**src/rtl/box_mover.sv**
```systemverilog
// Bouncing rectangle position generator, advanced once per frame on vys.
// Optional key pause path (sync + debounce + toggle) enabled by KEY_PAUSE_EN.
module box_mover #(
  parameter int H_ACT   = 640,
  parameter int V_ACT   = 480,
  parameter int BOX_W   = 150,
  parameter int BOX_H   = 100,
  parameter int STEP    = 2,
  parameter int DEB_CNT = 500000
) (
  input  logic       clk,
  input  logic       rst,
  input  logic       vys,
  input  logic       key_in,
  output logic [9:0] box_x,
  output logic [9:0] box_y,
  output logic       frame_tick,
  output logic       paused
);

  localparam logic [10:0] X_MAX  = 11'(H_ACT - BOX_W);
  localparam logic [10:0] Y_MAX  = 11'(V_ACT - BOX_H);
  localparam logic [10:0] X_INIT = 11'((H_ACT - BOX_W) / 2);
  localparam logic [10:0] Y_INIT = 11'((V_ACT - BOX_H) / 2);
  localparam logic [10:0] STEP_W = 11'(STEP);

  logic        vys_r;
  logic        dx;
  logic        dy;
  logic [10:0] nx;
  logic [10:0] ny;

  // Returns {next_dir, next_pos}; clamps to the limit and flips direction.
  function automatic logic [10:0] step_axis(
    input logic [10:0] pos,
    input logic        dir,
    input logic [10:0] lim
  );
    logic [10:0] p;
    logic        d;
    p = pos;
    d = dir;
    if (dir) begin
      if (pos + STEP_W >= lim) begin
        p = lim;
        d = 1'b0;
      end else begin
        p = pos + STEP_W;
      end
    end else begin
      if (pos <= STEP_W) begin
        p = 11'd0;
        d = 1'b1;
      end else begin
        p = pos - STEP_W;
      end
    end
    return {d, p[9:0]};
  endfunction

  always_comb begin
    nx = step_axis({1'b0, box_x}, dx, X_MAX);
    ny = step_axis({1'b0, box_y}, dy, Y_MAX);
  end

  always_ff @(posedge clk or negedge rst) begin
    if (!rst) begin
      vys_r      <= 1'b1;
      frame_tick <= 1'b0;
    end else begin
      vys_r      <= vys;
      frame_tick <= vys & ~vys_r;
    end
  end

  // paused here is the pre-toggle value when a key toggle lands this cycle
  always_ff @(posedge clk or negedge rst) begin
    if (!rst) begin
      box_x <= X_INIT[9:0];
      box_y <= Y_INIT[9:0];
      dx    <= 1'b1;
      dy    <= 1'b1;
    end else if (frame_tick && !paused) begin
      box_x <= nx[9:0];
      dx    <= nx[10];
      box_y <= ny[9:0];
      dy    <= ny[10];
    end
  end

`ifdef KEY_PAUSE_EN
  localparam int CW = $clog2(DEB_CNT + 1);

  logic [1:0]    key_sync;
  logic          key_lvl;
  logic [CW-1:0] deb_cnt;

  always_ff @(posedge clk or negedge rst) begin
    if (!rst) begin
      key_sync <= 2'b11;
      key_lvl  <= 1'b1;
      deb_cnt  <= '0;
      paused   <= 1'b0;
    end else begin
      key_sync <= {key_sync[0], key_in};
      if (key_sync[1] == key_lvl) begin
        deb_cnt <= '0;
      end else if (deb_cnt == CW'(DEB_CNT - 1)) begin
        deb_cnt <= '0;
        key_lvl <= key_sync[1];
        if (!key_sync[1]) begin
          paused <= ~paused;
        end
      end else begin
        deb_cnt <= deb_cnt + 1'b1;
      end
    end
  end
`else
  logic unused_key;
  assign unused_key = ^{key_in, DEB_CNT[0]};
  assign paused     = 1'b0;
`endif

endmodule

```
**config.mk**
```make
export PLATFORM = ihp-sg13g2
export DESIGN_NAME = box_mover
export DESIGN_NICKNAME = d
export VERILOG_FILES = /design/src/rtl/box_mover.sv
export SDC_FILE = /design/constraint.sdc
export NUM_CORES = 1
export LEC_CHECK = 0
export BUFFER_PORTS_ARGS = -buffer_cell sg13g2_buf_2
export CAP_MARGIN = 20
export CORE_ASPECT_RATIO = 1.1
export CORE_MARGIN = 20
export CORE_UTILIZATION = 53
export DETAILED_ROUTE_END_ITERATION = 8
export HOLD_SLACK_MARGIN = 0.12
export PLACE_DENSITY = 0.85
export SLEW_MARGIN = 5
export SYNTH_ARGS = -nofsm -noshare
export SYNTH_HDL_FRONTEND = slang
export SYNTH_SLANG_ARGS = --single-unit
```
**constraint.sdc**
```tcl
create_clock -name clk -period 0.98 [get_ports clk]
set_input_delay 0.147 -clock clk [delete_from_list [all_inputs] [get_ports clk]]
set_output_delay 0.147 -clock clk [all_outputs]
set_load 0.1 [all_outputs]
```
-- Word-level counts from Yosys, hierarchy flattened
Cells that the tools add are included.
- bits in registers: 24
- input port bits: 4
- logic and storage cells: 28
- add/subtract/negate cells: 4
- order comparisons: 4
- mux-type cells: 12
- bitwise gates (word level): 2
- operators by type and width (kind ; count):
    $mux 10 ; 6
    $add 10x2->11 const B ; 2
    $ge 11x9->1 const B ; 2
    $le 10x2->1 const B ; 2
    $sub 10x2->10 const B ; 2
    $mux 1 ; 6
    $and 1x1->1 ; 1
    $not 1->1 ; 1

-- Depth between registers and ports, before layout
Gate-level depths: netlist of run 1.
- depth in word-level cells: 4
- gate-level depth with buffers: 6

-- Worst setup path before layout of run 1
No wires, ideal clock.
- path kind: register -> register
- from: register box_x[3]
- to: register box_x[6]
- arrival: 1.282 ns
- slack: -0.441 ns
- cell stages (with the launch flop): 6
- clock period less this slack: 1.421 ns
- path through: dfrbpq_1 -> nand3b_1 -> nor3_2 -> and3_1 -> o21ai_1 -> a221oi_1
- word-level cells in the longest chain between the ends: 4
- elaborated cells between the ends (all ways): 7
- ends and longest elaborated chain (what ; RTL line ; text):
    start, declared ; 15 ; output logic [9:0] box_x,
    start signal, assigned ; 79 ; box_x <= X_INIT[9:0];
    start signal, assigned ; 84 ; box_x <= nx[9:0];
    $add 10x2->11 ; 48 ; p = pos + STEP_W;
    $ge 11x9->1 ; 44 ; if (pos + STEP_W >= lim) begin
    $mux 10 ; 44 ;
    $mux 10 * ; 43 ; if (dir) begin
Mark *: on every way between the ends. The rest lies on a longest branch, timed or not.
A chain may end at the register's enable or synchronous reset.

-- Final worst setup path of run 1
- from: register box_y[2]
- to: register box_y[2]
- word-level cells in the longest chain between the ends: 4
- elaborated cells between the ends (all ways): 7
- ends and longest elaborated chain (what ; RTL line ; text):
    start, declared ; 16 ; output logic [9:0] box_y,
    start signal, assigned ; 80 ; box_y <= Y_INIT[9:0];
    start signal, assigned ; 86 ; box_y <= ny[9:0];
    $add 10x2->11 ; 48 ;
    $ge 11x9->1 ; 44 ;
    $mux 10 ; 44 ;
    $mux 10 * ; 43 ;
Marked as above.

==> impl_metrics.env, run 1 <==
export IMPL_status="finished with violations"
export IMPL_violations_in_the_final_reports="setup timing"
export IMPL_tritoncts="done"
export IMPL_grt_start_max_net_pins=9
export IMPL_layout_core_utilization=0.774
export IMPL_mostFrequentLayoutCells="buf_1, buf_2, o21ai_1, nand3_1, nor2_1"
export IMPL_num_rows=20
export IMPL_num_nets_final=346
export IMPL_wl_microns=7570
export IMPL_dp_cells=324
export IMPL_dr_first_iter_drc_count=100
export IMPL_hold_ws_ns=0.197
export IMPL_drv_fanout=0
export IMPL_io_pins=26
export IMPL_metal2_length_microns=4330
export IMPL_place_congestion=0.497
export IMPL_reg2reg_from="box_y[2]"
export IMPL_portBuffers=22
export IMPL_floorplan_die_height_microns=121
export IMPL_synth_area_leader_cell="dfrbpq_1"
export IMPL_dieWidth_microns=114
export IMPL_routed_via_density=6.18
export IMPL_rsz0062_at_grt="yes"
export IMPL_grt_antenna_before_repair=0
export IMPL_hold_class="in -> async"
export IMPL_maxCapViolations=0
export IMPL_ant_nets=0
export IMPL_synth_cell_type_count=33
export IMPL_initial_core_util=0.574
export IMPL_place_detailed_hpwl_microns=5860
export IMPL_routed_via_count=2112
export IMPL_max_clock_path_buffers=2
export IMPL_cts_clk_slew_worst_paths_ns=0.05
export IMPL_multiInputGateArea_sq_um=1890
export IMPL_via_count_of_the_first_global_routing_pass=1992
export IMPL_register_area_sq_um=1150
export IMPL_final_setup_skew_ns=0.00383
export IMPL_layout_area_overhead_vs_synth_pct=34.9
export IMPL_net_switching_power_mw=2.47
export IMPL_synth_top_cells_by_area="dfrbpq_1, o21ai_1, nand3_1, nor2_1, nand2_1"
export IMPL_post_synth_instance_area_sq_um=3190
export IMPL_power_per_cell_area_nw_per_um2=1280
export IMPL_cp_startpoint_kind="flip-flop"
export IMPL_timing_critical_path_to_type="flip-flop"
export IMPL_synth_cells=237
export IMPL_synth_top_cell_area_share=0.354
export IMPL_regToRegSetupSlack_ns=-0.09
export IMPL_max_clock_freq_ghz=0.937
export IMPL_drt_pre_antenna_iters=4
export IMPL_ctsRootBufferMaster="buf_4"
export IMPL_worst_setup_path_type="reg -> reg"
export IMPL_critical_path_cell_chain="buf_8, nor4_2, nand3_1, buf_1, a21oi_1, or2_1, a221oi_1"
export IMPL_p_seq_frac=0.334
export IMPL_total_die_area_sq_um=13800
export IMPL_synth_seq_cells=23
export IMPL_core_region_area_sq_um=5550
export IMPL_wl_metal3_microns=2880
export IMPL_total_cts_buffers=5
export IMPL_ir_drop_uv=15100
export IMPL_final_common_cell="buf_1"
export IMPL_reg_to_reg_end="box_y[2]"
export IMPL_power_internal_mw=3.05
export IMPL_critPathSlowestCell="dfrbpq_2"
export IMPL_cts_sinks=23
export IMPL_power_switching_share=0.448
export IMPL_detailroute_wirelength_metal4_microns=361
export IMPL_synth_sequential_area_ratio=0.354
export IMPL_rr_worst_depth=7
export IMPL_post_route_min_period_ns=1.07
export IMPL_well_tap_cells=0
export IMPL_crit_start="box_y[2]"
export IMPL_fin_crit_sh=1.09
export IMPL_maxSlewViolCount=0
export IMPL_max_slew_worst_pin_slew_ns=0.216
export IMPL_clock_latency_ns=0.20
export IMPL_final_layout_size_suffix_gt1_frac=0.289
export IMPL_p_comb_frac=0.589
export IMPL_max_slew_margin=0.914
export IMPL_yosysWarnings=1
export IMPL_grt_total_usage=0.0799
export IMPL_critPathArrivalTime_ns=1.14
export IMPL_crit_path_max_fanout=3
export IMPL_stdcell_count=342
export IMPL_grt_overflow=0
export IMPL_remaining_drcs=0
export IMPL_maximum_level_of_the_cts_h_tree=2
export IMPL_leakagePower_nw=108
export IMPL_critPathMaxStageDelay_ns=0.20
export IMPL_mapped_avg_cell_area_sq_um=13.4
export IMPL_route_detailed_wl_per_inst_microns=22.1
export IMPL_antenna_cells=0
export IMPL_fillers=255
export IMPL_timing_critical_path_required_ns=1.05
export IMPL_report_final_setup_viol=18
export IMPL_worst_slack_ns=-0.0878
export IMPL_number_of_hold_violations_in_the_final_report=0
export IMPL_timing_critical_path_max_delay_family="simple AND/OR/NAND/NOR gates"
export IMPL_grt_first_pass_wirelength_microns=12300
export IMPL_timing_critical_path_buf_inv=2
export IMPL_power_share_clock=0.077
layout make-up:
type | count | area share
Clock inverter | 1 | 0.00127
Inverter | 19 | 0.0291
Tie cell | 2 | 0.00338
Sequential cell | 23 | 0.268
Multi-Input combinational cell | 180 | 0.440
Timing Repair Buffer | 111 | 0.240
Clock buffer | 6 | 0.0186
per-stage QoR:
stage	power (mW)	worst slack (ns)	area, sq um	TNS (ns)
6_report	5.52	-0.0878	4300	-0.852
5_1_grt	5.81	-0.135	4300	-2.05
4_1_cts	5.29	-0.0919	4140	-0.873
3_5_place_dp	4.67	-0.115	3890	-0.685
3_3_place_gp	4.60	-0.0459	3890	-0.226
2_1_floorplan	3.91	-0.219	3260	-2.49
metal layers:
metal,share of wire,GRT usage
Metal2,0.57,0.223
Metal3,0.38,0.111
Metal4,0.048,0
Metal5,0,0
registers in the layout, indices dropped and copies added (netlist names):
signal,cells
box_y,9
dx,1
frame_tick,1
box_x,10
vys_r,1
dy,1
Yosys cell counts:
library cell / instances
nor3_1: 9
nand2b_1: 5
nor2b_1: 4
a22oi_1: 5
buf_1: 10
nor2_1: 19
a21oi_1: 12
a21oi_2: 1
or3_1: 2
nand4_1: 9
a221oi_1: 6
and4_1: 3
o21ai_1: 30
or4_1: 3
nand3_1: 17
nor4_2: 1
mux2_1: 4
inv_1: 19
nand2_1: 18
xnor2_1: 2
nor4_1: 1
buf_8: 2
buf_4: 1
nor3_2: 3
a21o_1: 6
nand3b_1: 3
or2_1: 5
tielo: 1
and2_1: 7
dfrbpq_1: 23
buf_2: 1
and3_1: 4
nand2b_2: 1
power by group through the flow:
stage | clock [mW] | combinational [mW] | sequential (mW)
6_report | 0.428 | 3.25 | 1.84
4_1_cts | 0.427 | 3.05 | 1.81
5_1_grt | 0.467 | 3.48 | 1.87
3_5_place_dp | 0 | 2.85 | 1.82
2_1_floorplan | 0 | 1.81 | 2.10
3_3_place_gp | 0 | 2.78 | 1.82
worst reg2reg max path, stage delays in order, from the launching register on:
cell and delay, ns:
dfrbpq_2 0.20, buf_8 0.08, nor4_2 0.17, nand3_1 0.16, buf_1 0.10, a21oi_1 0.07
or2_1 0.09, a221oi_1 0.06
timing repair:
action,in CTS,in global routing
resized for setup,23,32
setup buffers,7,3
endpoints found under the hold margin,2,0
hold buffers,1,0
endpoints found under the setup margin,26,26
pin swaps,23,17
how the worst max path moves through the flow:
stage | slack (ns) | cells past startpoint | endpoint
CTS | -0.09 | 6 | box_x[6]
global placement | -0.05 | 5 | box_y[7]
floorplan | -0.22 | 5 | box_x[6]
global route | -0.14 | 8 | box_x[6]
finish | -0.09 | 7 | box_y[2]
detailed placement | -0.11 | 5 | box_y[7]
kinds of logic after synthesis:
family	share of synthesized area
other cells	0.00228
buf+inv	0.0775
compound gates	0.192
mux	0.0228
flops	0.354
simple gates	0.342
xor+xnor	0.00911
Note: power is estimated with default switching activity, not from simulation.
==> run 2: changes to the inputs <==
--- a/config.mk
+++ b/config.mk
@@ -5,11 +5,11 @@
 export SDC_FILE = /design/constraint.sdc
 export NUM_CORES = 1
 export LEC_CHECK = 0
+export ABC_AREA = 1
 export BUFFER_PORTS_ARGS = -buffer_cell sg13g2_buf_2
 export CAP_MARGIN = 20
 export CORE_ASPECT_RATIO = 1.1
-export CORE_MARGIN = 20
-export CORE_UTILIZATION = 53
+export CORE_UTILIZATION = 52
 export DETAILED_ROUTE_END_ITERATION = 8
 export HOLD_SLACK_MARGIN = 0.12
 export PLACE_DENSITY = 0.85
==> run 2 against run 1 <==
Net effect:
- worst hold slack improved by 0.067 ns
- the run still ends with setup timing unresolved
- register-to-register slack got worse by 0.03 ns
- utilization increased by 2.3 points
- sequential cell count unchanged
- via count decreased by 15%
- final cell count decreased by 4.1%
- critical endpoint is now dy
- clock power about the same
- highest routed layer unchanged
==> impl_metrics.env, run 2 <==
export IMPL_grt_first_pass_wirelength_microns=10100
export IMPL_status="finished with violations"
export IMPL_route_detailed_wl_per_inst_microns=19.4
export IMPL_report_final_setup_viol=17
export IMPL_max_slew_margin=0.901
export IMPL_crit_start="box_y[1]"
export IMPL_clock_latency_ns=0.19
export IMPL_core_region_area_sq_um=4960
export IMPL_cts_clk_slew_worst_paths_ns=0.05
export IMPL_maxCapViolations=0
export IMPL_synth_simple_area_share=0.314
export IMPL_max_slew_worst_pin_slew_ns=0.247
export IMPL_via_count_of_the_first_global_routing_pass=1743
export IMPL_synth_xor_area_frac=0.0261
export IMPL_dieWidth_microns=105
export IMPL_worst_slack_ns=-0.118
export IMPL_largest_reg_flops=10
export IMPL_io_pins=26
export IMPL_post_route_min_period_ns=1.10
export IMPL_grt_overflow=0
export IMPL_max_clock_freq_ghz=0.911
export IMPL_power_per_cell_area_nw_per_um2=1320
export IMPL_synth_seq_cells=23
export IMPL_post_synth_instance_area_sq_um=2780
export IMPL_fillers=228
export IMPL_ctsRootBufferMaster="buf_4"
export IMPL_mapped_avg_cell_area_sq_um=12.9
export IMPL_num_nets_final=331
export IMPL_timing_critical_path_required_ns=1.06
export IMPL_synth_cells=216
export IMPL_final_setup_skew_ns=0.00563
export IMPL_ir_drop_uv=11900
export IMPL_cts_sinks=23
export IMPL_min_from="vys_r"
export IMPL_rr_worst_depth=10
export IMPL_leakagePower_nw=89.8
export IMPL_yosysWarnings=1
export IMPL_timing_critical_path_to_type="flip-flop"
export IMPL_synth_cell_type_count=25
export IMPL_finalSetupTns_ns=-0.920
export IMPL_fin_crit_sh=1.12
export IMPL_synth_top_cells_by_area="dfrbpq_1, nand2_1, o21ai_1, nand3_1, inv_1"
export IMPL_holdPathStages=2
export IMPL_portBuffers=22
export IMPL_grt_antenna_before_repair=0
export IMPL_place_detailed_hpwl_microns=4580
export IMPL_synth_sequential_area_ratio=0.405
export IMPL_synth_mux_area_fraction=0
export IMPL_drt_pre_antenna_iters=4
export IMPL_layout_core_utilization=0.797
export IMPL_critPathArrivalTime_ns=1.18
export IMPL_grt_start_max_net_pins=9
export IMPL_maxSlewViolCount=0
export IMPL_holdPathEnd="frame_tick"
export IMPL_rsz0062_at_grt="yes"
export IMPL_remaining_drcs=0
export IMPL_routed_via_count=1795
export IMPL_antenna_cells=0
export IMPL_wl_microns=6350
export IMPL_violations_in_the_final_reports="setup timing"
export IMPL_drv_fanout=0
export IMPL_synth_top_cell_area_share=0.405
export IMPL_num_rows=19
export IMPL_tritoncts="done"
export IMPL_place_congestion=0.466
export IMPL_total_cts_buffers=5
export IMPL_synth_compound_area_share=0.159
export IMPL_maximum_level_of_the_cts_h_tree=2
export IMPL_synth_ff_type="dfrbpq_1"
export IMPL_dr_first_iter_drc_count=141
export IMPL_cp_startpoint_kind="flip-flop"
export IMPL_mostFrequentLayoutCells="buf_1, nand2_1, o21ai_1, buf_2, nand3_1"
export IMPL_initial_core_util=0.560
export IMPL_layout_area_overhead_vs_synth_pct=42.2
export IMPL_well_tap_cells=0
export IMPL_reg2reg_from="box_y[1]"
export IMPL_hold_class="reg -> reg"
export IMPL_worst_setup_path_type="reg -> reg"
export IMPL_floorplan_die_height_microns=112
export IMPL_largest_register="box_x"
export IMPL_crit_path_max_fanout=4
export IMPL_routed_via_density=5.47
export IMPL_reg_to_reg_end="dy"
export IMPL_synth_top_cells_by_count="nand2_1, inv_1, o21ai_1"
export IMPL_total_die_area_sq_um=11700
export IMPL_grt_total_usage=0.0769
export IMPL_post_synth_top_count_cell="nand2_1"
export IMPL_max_clock_path_buffers=2
export IMPL_final_layout_size_suffix_gt1_frac=0.329
export IMPL_number_of_hold_violations_in_the_final_report=0
export IMPL_synth_comb_area_leader="simple AND/OR/NAND/NOR gates"
export IMPL_ant_nets=0
export IMPL_regs_by_ff_count="box_x (10), box_y (9)"
export IMPL_synth_area_leader_cell="dfrbpq_1"
export IMPL_final_common_cell="buf_1"
export IMPL_regToRegSetupSlack_ns=-0.12
## run 2: changes by cell type after synthesis, sizes merged, moves of 6 or more
cell / previous run / this run
nand4: 9 / 1
inv: 19 / 35
and2: 7 / 0
buf: 14 / 5
a221oi: 6 / 0
nand2: 18 / 45
## run 2: how the worst max path moves through the flow
stage | end | slack (ns) | cells after the start
4_1_cts | dy | -0.08 | 9
6_report | dy | -0.12 | 10
3_5_place_dp | dy | -0.10 | 9
5_1_grt | box_y[1] | -0.20 | 12
2_1_floorplan | box_x[7] | -0.14 | 7
3_3_place_gp | box_y[5] | -0.05 | 7
## run 2: final cells by class
cell class                      instances  area [sq um]  area share
Multi-Input combinational cell        152          1490       0.377
Sequential cell                        23          1150       0.291
Timing Repair Buffer                  108           933       0.236
Inverter                               35           274      0.0693
Clock buffer                            7          87.1      0.0220
Tie cell                                2          14.5     0.00367
Clock inverter                          1          5.44     0.00138
## run 2: worst max-delay path, cell delays in order, from the launching register on
cell and delay, ns:
dfrbpq_2 0.21, nor3_2 0.11, buf_2 0.10, nand2_1 0.08
nand2_2 0.05, nand3_1 0.14, nand2_2 0.07, nand2_2 0.06
nand2_2 0.07, o21ai_1 0.06, nand2_1 0.04
## run 2: metal layers
layer | global-route usage | routed length, microns | up-vias
Metal1 | - | - | 949
Metal2 | 0.220 | 3720 | 788
Metal3 | 0.103 | 2340 | 58
Metal4 | 0 | 294 | 0
Metal5 | 0 | 0 | -
## run 2: logic make-up (layout without fill, tap and decap cells)
family	Yosys count	after routing
buffers and inverters	40	151
and+or+nand+nor	101	101
other	1	2
DFF	23	23
AOI/OAI and AO/OA	46	46
xor gates and xnor gates	5	5
## run 2: what timing repair did
item / 4_1_cts / 5_1_grt
gates cloned: 0 / 0
pin swaps: 19 / 13
gates resized for setup: 15 / 22
setup buffers: 13 / 7
hold endpoints to repair: 2 / 1
endpoints found under the setup margin: 23 / 27
hold buffers: 1 / 1
## run 2: power by group
part / internal [mW] / switching, mW
Clock: 0.214 / 0.211
Combinational: 0.994 / 1.95
Sequential: 1.65 / 0.199
## run 2: per-stage QoR
stage / std cells / setup WS (ns) / cell area, sq um / hold slack, ns / total power, mW
final: 328 / -0.118 / 3960 / 0.263 / 5.21
after global routing: 328 / -0.198 / 3960 / 0.284 / 5.52
after CTS: 320 / -0.0830 / 3790 / 0.127 / 4.99
after detailed placement: 299 / -0.102 / 3520 / 0.249 / 4.40
after global placement: 299 / -0.0485 / 3520 / 0.243 / 4.35
after floorplan: 217 / -0.138 / 2900 / 0.198 / 3.66
==> run 3: changes to the inputs <==
--- a/config.mk
+++ b/config.mk
@@ -13,6 +13,7 @@
 export DETAILED_ROUTE_END_ITERATION = 8
 export HOLD_SLACK_MARGIN = 0.12
 export PLACE_DENSITY = 0.85
+export SKIP_CTS_REPAIR_TIMING = 1
 export SLEW_MARGIN = 5
 export SYNTH_ARGS = -nofsm -noshare
 export SYNTH_HDL_FRONTEND = slang
==> run 3 against run 2 <==
Net effect:
- the flow still finishes with violations (setup timing)
- final cell count fell by 3.4%
- fmax fell by 0.24%
- global-route usage fell by 0.40 points
- sequential cell count did not move
- wire length fell by 3.0%
- total power fell by 1.1%
- non-clock buffer count fell by 11
- largest cell class unchanged
- highest routed layer unchanged
==> impl_metrics.env, run 3 (synthesis gave the netlist of run 2 again) <==
export IMPL_p_total_mw=5.16
export IMPL_grt_total_usage=0.0729
export IMPL_max_slew_worst_pin_slew_ns=0.234
export IMPL_remaining_drcs=0
export IMPL_well_tap_cells=0
export IMPL_largest_register="box_x"
export IMPL_final_layout_size_suffix_gt1_frac=0.350
export IMPL_grt_antenna_before_repair=0
export IMPL_timing_critical_path_required_ns=1.06
export IMPL_maxSlewViolCount=0
export IMPL_hold_class="reg -> reg"
export IMPL_antenna_cells=0
export IMPL_max_clock_path_buffers=2
export IMPL_mostFrequentLayoutCells="buf_1, nand2_1, o21ai_1, buf_2, nand3_1"
export IMPL_final_setup_skew_ns=0.00520
export IMPL_critPathMaxStageDelay_ns=0.21
export IMPL_max_slew_margin=0.907
export IMPL_wl_microns=6160
export IMPL_place_congestion=0.466
export IMPL_dr_first_iter_drc_count=127
export IMPL_grt_start_max_net_pins=9
export IMPL_num_nets_final=320
export IMPL_layout_area_overhead_vs_synth_pct=40.0
export IMPL_worst_setup_path_type="reg -> reg"
export IMPL_tritoncts="done"
export IMPL_leakagePower_nw=93.4
export IMPL_floorplan_die_height_microns=112
export IMPL_max_clock_freq_ghz=0.909
export IMPL_cp_startpoint_kind="flip-flop"
export IMPL_largest_reg_flops=10
export IMPL_critPathSlowestCell="dfrbpq_2"
export IMPL_violations_in_the_final_reports="setup timing"
export IMPL_clock_latency_ns=0.19
export IMPL_ir_drop_uv=12000
export IMPL_post_route_min_period_ns=1.10
export IMPL_total_die_area_sq_um=11700
export IMPL_core_region_area_sq_um=4960
export IMPL_io_pins=26
export IMPL_routed_via_density=5.53
export IMPL_grt_first_pass_wirelength_microns=9580
export IMPL_fillers=225
export IMPL_drv_fanout=0
export IMPL_placedInstanceArea_sq_um=3520
export IMPL_portBuffers=22
export IMPL_status="finished with violations"
export IMPL_dieWidth_microns=105
export IMPL_critical_path_most_common_cell="nand2_2"
export IMPL_maximum_level_of_the_cts_h_tree=2
export IMPL_via_count_of_the_first_global_routing_pass=1678
export IMPL_fin_crit_sh=1.12
export IMPL_crit_path_max_fanout=5
export IMPL_critPathArrivalTime_ns=1.18
export IMPL_drt_pre_antenna_iters=4
export IMPL_route_detailed_wl_per_inst_microns=19.4
export IMPL_place_detailed_hpwl_microns=4580
export IMPL_regs_by_ff_count="box_x (10), box_y (9)"
export IMPL_layout_cell_area_non_filler_sq_um=3890
export IMPL_cts_sinks=23
export IMPL_initial_core_util=0.560
export IMPL_finalSetupTns_ns=-1.30
export IMPL_place_worst_setup_slack_ns=-0.102
export IMPL_final_common_cell="buf_1"
export IMPL_total_cts_buffers=5
export IMPL_ctsRootBufferMaster="buf_4"
export IMPL_cts_clk_slew_worst_paths_ns=0.05
export IMPL_timing_critical_path_to_type="flip-flop"
export IMPL_ant_nets=0
export IMPL_report_final_setup_viol=20
export IMPL_rsz0062_at_grt="yes"
export IMPL_hold_ws_ns=0.265
export IMPL_power_per_cell_area_nw_per_um2=1320
export IMPL_multiInputGateArea_sq_um=1510
export IMPL_critical_path_cell_chain="nor3_2, nand3_1, inv_1, nand2_2, a21oi_2, nand2_2, nand2_2, o21ai_1, nand2_1"
export IMPL_worst_slack_ns=-0.120
export IMPL_number_of_hold_violations_in_the_final_report=0
export IMPL_num_rows=19
export IMPL_register_area_sq_um=1150
export IMPL_routed_via_count=1753
export IMPL_maxCapViolations=0
export IMPL_grt_overflow=0
==> run 3: where the power goes <==
part / internal [mW] / switching (mW)
sequential: 1.65 / 0.195
clock: 0.214 / 0.213
combinational: 0.957 / 1.93
total: 2.82 / 2.34
==> run 3: path summary, 6_finish.rpt <==
path / from / to / slack (ns) / depth (start not counted)
worst max-delay path: box_y[1] / dy / -0.12 / 9
max in group asynchronous: rst / box_x[6] / 0.19 / 3
min in group asynchronous: rst / vys_r / 0.49 / 2
worst min-delay path: vys_r / frame_tick / 0.27 / 2
worst max register to register: box_y[1] / dy / -0.12 / 9
worst min register to register: vys_r / frame_tick / 0.27 / 2
==> run 3: critical path: cells and delay by family, from the launching register on <==
kind	cells	cell delay, ns
flops	1	0.21
simple gates	6	0.56
compound gates	2	0.14
buf+inv	1	0.08
==> run 3: layer usage <==
| metal | wire, microns | vias up | GRT usage | part of all wire |
|---|---|---|---|---|
| Metal1 | - | 923 | - | - |
| Metal2 | 3650 | 773 | 0.205 | 0.59 |
| Metal3 | 2260 | 57 | 0.100 | 0.37 |
| Metal4 | 249 | 0 | 0 | 0.040 |
| Metal5 | 0 | - | 0 | 0 |
==> run 3: area by class of cell <==
class / instances / area share
Inverter: 35 / 0.0704
Tie cell: 2 / 0.00373
Timing Repair Buffer: 97 / 0.219
Sequential cell: 23 / 0.296
Multi-Input combinational cell: 152 / 0.387
Clock buffer: 7 / 0.0224
Clock inverter: 1 / 0.00140
==> run 3: stage by stage <==
step,cells,utilization
after floorplan,217,-
after global placement,299,0.710
after detailed placement,299,0.710
after CTS,307,0.728
after global routing,317,0.784
final,317,0.784
